**src/rtl/jump_game_ctrl.sv**
```systemverilog
// Monster-jump game sequencer: button synchronisers, barrier tick scheduler with
// progressive speed-up, jump/crash FSM and 4-digit BCD score.
module jump_game_ctrl #(
   parameter logic [15:0] TICK_START    = 16'd50000,
   parameter logic [15:0] TICK_MIN      = 16'd10000,
   parameter logic [15:0] TICK_STEP     = 16'd2000,
   parameter int unsigned SPEEDUP_EVERY = 8,
   parameter int unsigned JUMP_TICKS    = 3,
   parameter int unsigned CRASH_HOLD    = 16
) (
   input  logic        clk,
   input  logic        rst,
   input  logic        btn_start,
   input  logic        btn_jump,
   input  logic        col,
   output logic        up,
   output logic        b_tick,
   output logic        scroll_en,
   output logic        game_over,
   output logic [1:0]  state,
   output logic [15:0] score
);

   localparam logic [1:0] ST_IDLE = 2'b00;
   localparam logic [1:0] ST_RUN  = 2'b01;
   localparam logic [1:0] ST_AIR  = 2'b10;
   localparam logic [1:0] ST_OVER = 2'b11;

   localparam int unsigned SPEED_W = $clog2(SPEEDUP_EVERY + 1);
   localparam int unsigned AIR_W   = $clog2(JUMP_TICKS + 1);
   localparam int unsigned HOLD_W  = $clog2(CRASH_HOLD + 1);

   localparam logic [SPEED_W-1:0] SPEED_LAST = SPEED_W'(SPEEDUP_EVERY - 1);
   localparam logic [AIR_W-1:0]   AIR_LOAD   = AIR_W'(JUMP_TICKS);
   localparam logic [HOLD_W-1:0]  HOLD_LOAD  = HOLD_W'(CRASH_HOLD);

   // Smallest period that can still take a full step without dropping below the floor
   localparam logic [16:0] STEP_FLOOR = {1'b0, TICK_MIN} + {1'b0, TICK_STEP};

   logic start_s1_q, start_s2_q, start_prev_q;
   logic jump_s1_q, jump_s2_q, jump_prev_q;
   logic start_evt, jump_evt;

   logic [1:0]         state_q, state_d;
   logic [15:0]        score_q, score_d;
   logic [15:0]        period_q, period_d;
   logic [15:0]        tick_cnt_q, tick_cnt_d;
   logic [AIR_W-1:0]   air_cnt_q, air_cnt_d;
   logic [HOLD_W-1:0]  hold_cnt_q, hold_cnt_d;
   logic [SPEED_W-1:0] speed_cnt_q, speed_cnt_d;
   logic               b_tick_q, b_tick_d;
   logic               up_q, scroll_en_q, game_over_q;

   logic        wrap;
   logic        tick;
   logic [15:0] period_dec;

   function automatic logic [15:0] bcd_inc(input logic [15:0] v);
      logic [15:0] r;
      logic        carry;
      r     = v;
      carry = 1'b1;
      for (int i = 0; i < 4; i++) begin
         if (carry) begin
            if (r[4*i +: 4] == 4'd9) begin
               r[4*i +: 4] = 4'd0;
            end else begin
               r[4*i +: 4] = r[4*i +: 4] + 4'd1;
               carry       = 1'b0;
            end
         end
      end
      return r;
   endfunction

   always_ff @(posedge clk or negedge rst) begin
      if (!rst) begin
         start_s1_q   <= 1'b0;
         start_s2_q   <= 1'b0;
         start_prev_q <= 1'b0;
         jump_s1_q    <= 1'b0;
         jump_s2_q    <= 1'b0;
         jump_prev_q  <= 1'b0;
      end else begin
         start_s1_q   <= btn_start;
         start_s2_q   <= start_s1_q;
         start_prev_q <= start_s2_q;
         jump_s1_q    <= btn_jump;
         jump_s2_q    <= jump_s1_q;
         jump_prev_q  <= jump_s2_q;
      end
   end

   assign start_evt = start_s2_q & ~start_prev_q;
   assign jump_evt  = jump_s2_q & ~jump_prev_q;

   assign wrap       = (tick_cnt_q == (period_q - 16'd1));
   assign tick       = wrap && ((state_q == ST_RUN) || (state_q == ST_AIR));
   assign period_dec = ({1'b0, period_q} >= STEP_FLOOR) ? (period_q - TICK_STEP) : TICK_MIN;

   always_comb begin
      state_d     = state_q;
      score_d     = score_q;
      period_d    = period_q;
      air_cnt_d   = air_cnt_q;
      hold_cnt_d  = hold_cnt_q;
      speed_cnt_d = speed_cnt_q;
      b_tick_d    = 1'b0;

      if (state_q == ST_IDLE) begin
         tick_cnt_d = '0;
      end else begin
         tick_cnt_d = wrap ? 16'd0 : (tick_cnt_q + 16'd1);
      end

      case (state_q)
         ST_IDLE: begin
            if (start_evt) begin
               state_d     = ST_RUN;
               score_d     = '0;
               tick_cnt_d  = '0;
               speed_cnt_d = '0;
               air_cnt_d   = '0;
               period_d    = TICK_START;
            end
         end
         ST_RUN, ST_AIR: begin
            if (col) begin
               // Collision wins over everything else happening this cycle
               state_d    = ST_OVER;
               hold_cnt_d = HOLD_LOAD;
            end else begin
               if (tick) begin
                  b_tick_d = 1'b1;
                  score_d  = bcd_inc(score_q);
                  if (speed_cnt_q == SPEED_LAST) begin
                     speed_cnt_d = '0;
                     period_d    = period_dec;
                  end else begin
                     speed_cnt_d = speed_cnt_q + 1'b1;
                  end
               end
               if (state_q == ST_RUN) begin
                  if (jump_evt) begin
                     state_d   = ST_AIR;
                     air_cnt_d = AIR_LOAD;
                  end
               end else if (tick) begin
                  if (air_cnt_q <= AIR_W'(1)) begin
                     state_d   = ST_RUN;
                     air_cnt_d = '0;
                  end else begin
                     air_cnt_d = air_cnt_q - 1'b1;
                  end
               end
            end
         end
         default: begin
            if (wrap && (hold_cnt_q != '0)) begin
               hold_cnt_d = hold_cnt_q - 1'b1;
            end
            if (start_evt && (hold_cnt_q == '0)) begin
               state_d     = ST_RUN;
               score_d     = '0;
               tick_cnt_d  = '0;
               speed_cnt_d = '0;
               air_cnt_d   = '0;
               period_d    = TICK_START;
            end
         end
      endcase
   end

   always_ff @(posedge clk or negedge rst) begin
      if (!rst) begin
         state_q     <= ST_IDLE;
         score_q     <= '0;
         period_q    <= TICK_START;
         tick_cnt_q  <= '0;
         air_cnt_q   <= '0;
         hold_cnt_q  <= '0;
         speed_cnt_q <= '0;
         b_tick_q    <= 1'b0;
         up_q        <= 1'b0;
         scroll_en_q <= 1'b0;
         game_over_q <= 1'b0;
      end else begin
         state_q     <= state_d;
         score_q     <= score_d;
         period_q    <= period_d;
         tick_cnt_q  <= tick_cnt_d;
         air_cnt_q   <= air_cnt_d;
         hold_cnt_q  <= hold_cnt_d;
         speed_cnt_q <= speed_cnt_d;
         b_tick_q    <= b_tick_d;
         up_q        <= (state_d == ST_AIR);
         scroll_en_q <= (state_d == ST_RUN) || (state_d == ST_AIR);
         game_over_q <= (state_d == ST_OVER);
      end
   end

   assign up        = up_q;
   assign b_tick    = b_tick_q;
   assign scroll_en = scroll_en_q;
   assign game_over = game_over_q;
   assign state     = state_q;
   assign score     = score_q;

endmodule
```
**config.mk**
```make
export PLATFORM = ihp-sg13g2
export DESIGN_NAME = jump_game_ctrl
export DESIGN_NICKNAME = d
export VERILOG_FILES = /design/src/rtl/jump_game_ctrl.sv
export SDC_FILE = /design/constraint.sdc
export NUM_CORES = 1
export LEC_CHECK = 0
export ABC_AREA = 1
export BUFFER_PORTS_ARGS = -buffer_cell sg13g2_buf_2
export CAP_MARGIN = 20
export CORE_AREA = 35 35 143 146
export CTS_CLUSTER_SIZE = 5
export DETAILED_ROUTE_END_ITERATION = 10
export DIE_AREA = 0 0 178 181
export PLACE_DENSITY = 0.8
export SYNTH_ARGS = -nofsm -noshare
export SYNTH_HDL_FRONTEND = slang
export SYNTH_SLANG_ARGS = --single-unit
```
**constraint.sdc**
```tcl
create_clock -name clk -period 3.5 [get_ports clk]
set_input_delay 0.7 -clock clk [delete_from_list [all_inputs] [get_ports clk]]
set_output_delay 0.7 -clock clk [all_outputs]
set_load 0.05 [all_outputs]
```
==> run metrics, run 1 <==
H-tree lvl count=4; GR Util Metal2=11.2%; worst hold start=jump_s1_q$_DFF_PN0_; Cell Area, Synth=6460 sq um; initial core utilization=56.7%; die width=178 microns; Hold Fails Final Rpt=0; drt pass-1 iters=4; Post-CTS Hold Fix Bufs=0; Ys Warns=1; GR Overflow Total=0; PD cells=219 nW/um^2; Clock Skew=4.27 ps; TritonCTS Buffers=17; routability cong.=0.502; Pins Over Slew Limit=0; area added between synthesis and finish=11.7%; worst-skew pair later-pin latency=330 ps; most common cell after layout, fill and taps aside=nand2_1; Critical Path Fanout Max=8; clock sink count=67; Yosys cell types=27; layout filler cell count=591; sequential element share of the synthesized area=50.8%; Metal3 Track Usage GR=7.53%; Worst-Margin Slew=324 ps; Reg clk slew, reported paths=30 ps; Sum Neg Setup Slack=0 ps; initial antenna violation count=0; Worst EP required=3700 ps; final-report setup violation count=0; Avg Cell Area, Syn=14.4 sq um; share of cells above drive strength 1=11.2%; Via Count=2982; post-synthesis register bit count=67; clk buf depth=2; critical path startpoint category=register; initial drt markers=134; IO Count=27; min Tclk post-route=2370 ps; drt wl/cell=20.1 microns; worst r2r src=period_q[4]$_DFFE_PN1P_; RSZ-0062 raised after global routing=false; Root Buffer=buf_4; Rows=28; vias in the first global route=2968; core area=11400 sq um; IO Port Bufs=26; Max-slew headroom=87.1%; failing checks=fanout limit; Max Fclk=423 MHz; post-route ant nets=0; max_cap viols=0; Hold WC Path Type=register to register; CP endpoint=score[8]$_DFFE_PN0P_; Most Crowded Layer GR=Metal2; r2r endpoint=score[8]$_DFFE_PN0P_; Syn Inst Count=448; # resized after CTS=0; HPWL Detailed=8.11 mm; Post-route DRC=0; Worst Path Arrival=2560 ps; largest net degree at the start of global routing=17; worst reg2reg path depth=15; first-pass GRT wire length=17.4 mm; placed cell count=486; Layout Nets=510; Worst setup EP type=register; fin cells=516; crit path kind=register to register; antenna cells=0; die height=181 microns; die area=32200 sq um; Max rail drop VDD=2.89 mV; static leakage=296 nW; tap cells=0; max-fanout violation count=1; WL final=10.4 mm; Setup crit start=period_q[4]$_DFFE_PN1P_; Final period util=67.6%; most frequent cells in the layout=80 x nand2_1, 76 x inv_1, 67 x dfrbpq_1; DR vias/cell=5.78; postcts setup bufs=0; Tot GR Track Use=4.60%; status=finished with violations; CTS tree=done; reg-to-reg slack, setup=1130 ps; syn nets=453; GRT Metal4 Usage=0%
[worst min-delay path by stage]
stage | endpoint | slack (ps) | cells after the start
6_report | jump_s2_q$_DFF_PN0_ | 190 | 0
5_1_grt | jump_s2_q$_DFF_PN0_ | 200 | 0
4_1_cts | jump_s2_q$_DFF_PN0_ | 200 | 0
3_5_place_dp | jump_s2_q$_DFF_PN0_ | 190 | 0
3_3_place_gp | jump_s2_q$_DFF_PN0_ | 180 | 0
2_1_floorplan | jump_s2_q$_DFF_PN0_ | 180 | 0
[per-stage QoR]
step / total power, mW / setup WS [ps] / cell area (sq um) / util, % / hold slack [ps]
floorplan: 1.00 / 1710 / 6460 / - / 184
global placement: 1.01 / 1250 / 6750 / 59.3 / 184
detailed placement: 1.01 / 1150 / 6750 / 59.3 / 187
CTS: 1.59 / 1130 / 7210 / 63.4 / 197
global route: 1.62 / 773 / 7210 / 63.4 / 198
finish: 1.58 / 1130 / 7210 / 63.4 / 195
[sequential cells by signal, summed over array words and instances, names as in the netlist, 2 cells and up]
name,cells
air_cnt_q,2
hold_cnt_q,5
period_q,12
state,2
speed_cnt_q,4
tick_cnt_q,16
score,16
[power by group]
| group | switching, mW | internal, mW |
|---|---|---|
| Clock | 0.217 | 0.355 |
| Sequential | 0.000530 | 0.990 |
| Combinational | 0.0112 | 0.00353 |
| Total | 0.229 | 1.35 |
[synthesized netlist by cell type (all sizes together)]
library cell / n / area (sq um)
and2: 2 / 18.1
inv: 66 / 368
buf: 6 / 76.2
nand2b: 6 / 54.4
a21oi: 22 / 205
a21o: 3 / 38.1
nor2: 65 / 483
o21ai: 27 / 245
xnor2: 13 / 189
xor2: 8 / 116
nand3: 27 / 245
nor3: 31 / 296
dfrbpq: 67 / 3280
a22oi: 3 / 32.5
nor2b: 8 / 76.2
nand4: 9 / 98.0
nand2: 85 / 635
[area by class of cell]
| cell class | instances | area (sq um) | area share (%) |
|---|---|---|---|
| repair buffers | 44 | 367 | 5.08 |
| clock inverters | 13 | 70.8 | 0.981 |
| flip-flops and latches | 67 | 3280 | 45.5 |
| inverters | 66 | 368 | 5.11 |
| clock buffers | 17 | 392 | 5.44 |
| multi-input cells | 309 | 2730 | 37.9 |
[worst max-delay path, cell delays in order (launching register included)]
cell,delay (ps)
dfrbpq_1,250
nand3_1,210
nor3_2,140
nand3_1,160
nor3_2,140
nand3_1,120
nand2_1,50
nor2b_1,40
nor2_1,60
nand3_1,280
nand2_2,90
nand3_1,210
nor2b_1,150
buf_1,180
nor2_1,70
a21oi_1,80
[logic make-up (layout without fill, tap and decap cells)]
family / Yosys count / in the layout / share of synthesized area, %
flip-flops: 67 / 67 / 50.8
buffers and inverters: 72 / 140 / 6.88
XOR/XNOR: 21 / 21 / 4.72
AO/OA/AOI/OAI: 55 / 55 / 8.06
AND/OR/NAND/NOR: 233 / 233 / 29.5
[layer usage]
metal / up-vias / wire length, microns
Metal1: 1609 / -
Metal2: 1299 / 5610
Metal5: - / 26
Metal3: 72 / 4440
Metal4: 2 / 314
Power figures use the tool's default switching activity.
==> inputs of run 2 (changes only) <==
- clock period: 3.5 -> 2.4 ns (I/O delays scaled with it)
==> run metrics, run 2 (synthesis gave the netlist of run 1 again) <==
Post-CTS Hold Fix Bufs=0; final-report setup violation count=0; crit path kind=register to register; routed length on Metal4=161 microns; critical path startpoint category=register; initial drt markers=114; Psw=0.339 mW; Hold WC Path Type=register to register; IO Count=27; die area=32200 sq um; PD cells=318 nW/um^2; Reg power frac=62.6%; tap cells=0; Clock Skew=4.24 ps; DR vias/cell=5.70; Rows=28; Via Count=2968; static leakage=295 nW; Worst Path Arrival=2360 ps; initial antenna violation count=0; routed length on Metal3=4.51 mm; Pins Over Slew Limit=0; share of cells above drive strength 1=11.5%; post-route ant nets=0; Metal2 wire length=5.96 mm; Max-slew headroom=89.8%; worst-skew pair later-pin latency=330 ps; most frequent cells in the layout=80 x nand2_1, 76 x inv_1, 67 x dfrbpq_1; Critical Path Fanout Max=8; Tot GR Track Use=4.59%; drt wl/cell=20.4 microns; core area=11400 sq um; Root Buffer=buf_4; initial core utilization=56.7%; Worst setup EP type=register; Net Sw Frac=14.7%; Layout Nets=515; Int Pwr=1.97 mW; placed cell count=489; area added between synthesis and finish=12.3%; die height=181 microns; failing checks=fanout limit; Hold Fails Final Rpt=0; Post-route DRC=0; max-fanout violation count=1; CTS tree=done; Worst-Margin Slew=256 ps; vias in the first global route=2956; IO Port Bufs=26; status=finished with violations; min Tclk post-route=2150 ps; fin cells=521; HPWL Detailed=8.25 mm; routability cong.=0.505; max_cap viols=0; first-pass GRT wire length=17.4 mm; Comb pwr share=0.9%; H-tree lvl count=4; Final period util=89.8%; die width=178 microns; Worst EP required=2600 ps; clk buf depth=2; Max Fclk=464 MHz; largest net degree at the start of global routing=17; WL final=10.6 mm; clock sink count=67; GR Overflow Total=0; Reg clk slew, reported paths=30 ps; Clk network pwr share=36.4%; most common cell after layout, fill and taps aside=nand2_1; TritonCTS Buffers=17; antenna cells=0; Max rail drop VDD=4.36 mV; drt pass-1 iters=4; Sum Neg Setup Slack=0 ps
[run 2: changes by cell type in the layout (fill, tap and decap cells not counted)]
| cell | before | now |
|---|---|---|
| buf_2 | 26 | 28 |
| buf_1 | 18 | 21 |
[run 2: repair_timing]
| item | 4_1_cts | 5_1_grt |
|---|---|---|
| setup buffers | 0 | 2 |
| endpoints found under the setup margin | 0 | 3 |
| gates resized for setup | 0 | 0 |
| hold endpoints to repair | 0 | 0 |
[run 2: stage by stage]
step | power (mW) | hold WS (ps) | instance area [sq um] | setup WS, ps | utilization, %
global route | 2.37 | 197 | 7250 | -3.33 | 63.7
finish | 2.31 | 194 | 7250 | 245 | 63.7
global placement | 1.48 | 185 | 6770 | 344 | 59.5
detailed placement | 1.48 | 187 | 6770 | 245 | 59.5
floorplan | 1.46 | 184 | 6460 | 612 | -
CTS | 2.32 | 196 | 7240 | 217 | 63.6
[run 2: per-layer routing]
layer   vias up  part of all wire, %  global-route usage (%)
Metal4        0                  1.5                       0
Metal5        -                    0                       0
Metal2     1308                   56                    11.4
Metal1     1622                    -                       -
Metal3       38                   42                    7.36
[run 2: cell type report]
class                      count  area, sq um
sequential                    67         3280
timing repair buffer          49          406
multi-input combinational    309         2730
inverter                      66          368
fill                         598         4130
clock buffer                  17          392
clock inverter                13         70.8
[run 2: worst max-delay path: stages, from the launching register on]
cell      delay [ps]
dfrbpq_1         250
nand3_1          190
nor3_2           140
nand3_1          160
nor3_2           140
nand3_1          120
nand2_1           50
nor2b_1           40
nor2_1            70
nand3_1          130
nand2_2           70
nand2_2          120
nor2b_2          170
buf_2            170
nand2_2           90
o21ai_1          100
[run 2: worst paths after layout]
| kind | cells past startpoint | startpoint | slack, ps | to |
|---|---|---|---|---|
| worst max-delay path | 15 | period_q[4]$_DFFE_PN1P_ | 250 | period_q[5]$_DFFE_PN0P_ |
| worst min-delay path | 0 | jump_s1_q$_DFF_PN0_ | 190 | jump_s2_q$_DFF_PN0_ |
| worst max register to register | 15 | period_q[4]$_DFFE_PN1P_ | 250 | period_q[5]$_DFFE_PN0P_ |
| worst min register to register | 0 | jump_s1_q$_DFF_PN0_ | 190 | jump_s2_q$_DFF_PN0_ |
| max in group asynchronous | 3 | rst | 1480 | period_q[4]$_DFFE_PN1P_ |
| min in group asynchronous | 1 | rst | 390 | score[10]$_DFFE_PN0P_ |
[run 2: power groups by stage]
| stage | Combinational, mW | Sequential (mW) | Clock (mW) |
|---|---|---|---|
| after detailed placement | 0.0215 | 1.46 | 0 |
| after CTS | 0.0217 | 1.44 | 0.857 |
| after global routing | 0.0236 | 1.44 | 0.906 |
| final | 0.0212 | 1.44 | 0.841 |
| after global placement | 0.0212 | 1.46 | 0 |
| after floorplan | 0.00174 | 1.46 | 0 |
==> inputs of run 3 (changes only) <==
- BUFFER_PORTS_ARGS: -buffer_cell sg13g2_buf_2 -> unset
- DONT_BUFFER_PORTS: unset -> 1
- PLACE_DENSITY: 0.8 -> 0.77
- clock period: 2.4 -> 2.6 ns (I/O delays scaled with it)
==> run metrics, run 3 (synthesis gave the netlist of run 1 again) <==
WHS=194 ps; Worst setup EP type=register; first-pass GRT wire length=16.2 mm; status=finished with violations; vias in the first global route=2734; r2r endpoint=score[9]$_DFFE_PN0P_; Tot GR Track Use=4.30%; GR Overflow Total=0; Sum Neg Setup Slack=0 ps; DR vias/cell=5.87; initial antenna violation count=0; worst hold start=start_s1_q$_DFF_PN0_; Worst Hold Path EP=start_s2_q$_DFF_PN0_; most common cell after layout, fill and taps aside=nand2_1; post-route ant nets=0; Max Fclk=451 MHz; clock sink count=67; HPWL Detailed=7.49 mm; setup ws final=382 ps; reg-to-reg slack, setup=380 ps; Rows=28; IO Port Bufs=0; worst reg2reg path depth=20; H-tree lvl count=4; failing checks=fanout limit; WL final=9.96 mm; Layout Nets=476; Worst-Margin Slew=321 ps; Worst Path Arrival=2430 ps; Non-Filler Cell Area, Final=6920 sq um; area added between synthesis and finish=7.11%; RSZ-0062 raised after global routing=false; die height=181 microns; layout filler cell count=604; Hold WC Path Type=register to register; PD cells=305 nW/um^2; min Tclk post-route=2220 ps; # resized after CTS=0; initial core utilization=56.7%; max-fanout violation count=1; clk buf depth=2; multi-input logic area=2730 sq um; worst r2r src=period_q[4]$_DFFE_PN1P_; Max-slew headroom=87.2%; Setup crit start=period_q[4]$_DFFE_PN1P_; worst-skew pair later-pin latency=330 ps; routability cong.=0.508; postcts setup bufs=0; initial drt markers=82; static leakage=314 nW; Final period util=85.3%; Critical Path Fanout Max=7; Reg clk slew, reported paths=30 ps; core area=11400 sq um; Clock Skew=5.05 ps; Post-CTS Hold Fix Bufs=0; Worst EP required=2810 ps; CTS tree=done; IO Count=27; Hold Fails Final Rpt=0; max_cap viols=0; pre-CTS setup slack=400 ps; final-report setup violation count=0; die area=32200 sq um; Root Buffer=buf_4; crit path kind=register to register; TritonCTS Buffers=17; drt wl/cell=20.7 microns; critical path startpoint category=register; Tot Pwr=2.11 mW; most frequent cells in the layout=80 x nand2_1, 76 x inv_1, 67 x dfrbpq_1; WHS Path Cells=0; die width=178 microns; Pins Over Slew Limit=0; Post-route DRC=0; tap cells=0; antenna cells=0; drt pass-1 iters=4; Max rail drop VDD=2.56 mV; Via Count=2829; Area after DPL=6450 sq um; Register Area=3280 sq um; share of cells above drive strength 1=6.64%; largest net degree at the start of global routing=68
==> run 3: cell count changes in the layout (fill, tap and decap cells not counted) <==
| cell | previous run | this run |
|---|---|---|
| buf_1 | 21 | 10 |
| buf_2 | 28 | 0 |
==> run 3: power by group <==
group / switching [mW] / internal, mW
clock: 0.295 / 0.478
combinational: 0.000886 / 0.000981
sequential: 0.000648 / 1.33
total: 0.296 / 1.81
==> run 3: layout make-up <==
cell class                      count  share of cell area, %
Sequential cell                    67                   47.5
Clock inverter                     13                   1.02
Timing Repair Buffer               10                   1.05
Multi-Input combinational cell    309                   39.5
Inverter                           66                   5.33
Clock buffer                       17                   5.67
==> run 3: how the worst max path moves through the flow <==
stage / end / slack [ps]
after CTS: hold_cnt_q[4]$_DFFE_PN0P_ / 390
final: score[9]$_DFFE_PN0P_ / 380
after global placement: score[9]$_DFFE_PN0P_ / 510
after global routing: hold_cnt_q[4]$_DFFE_PN0P_ / 40
after floorplan: period_q[14]$_DFFE_PN1P_ / 810
after detailed placement: hold_cnt_q[4]$_DFFE_PN0P_ / 400
==> run 3: routing by layer <==
metal / up-vias / GRT usage, % / wire (microns)
Metal1: 1549 / - / -
Metal2: 1240 / 10.3 / 5280
Metal3: 40 / 7.14 / 4460
Metal4: 0 / 0 / 219
Metal5: - / 0 / 0
==> run 3: worst max-delay path, cell delays in order (launching register included) <==
cell and delay, ps:
dfrbpq_1 250, inv_1 90, nor2_1 140, nand3_1 150, nand2_1 70, nand2_1 60
nand2b_1 40, nand2_1 50, nor2_1 70, nand2_1 60, nor2_1 60, nand2_1 50
nor2_1 80, nand3_1 160, nand2_2 60, nand3_1 70, buf_1 150, nor2b_1 190
buf_1 170, nand3_1 100, nand2_1 40
==> run 3: through the flow <==
| step | std cells | util, % |
|---|---|---|
| final | 482 | 60.8 |
| after CTS | 482 | 60.8 |
| after detailed placement | 452 | 56.7 |
| after global routing | 482 | 60.8 |
| after global placement | 452 | 56.7 |
| after floorplan | 448 | - |
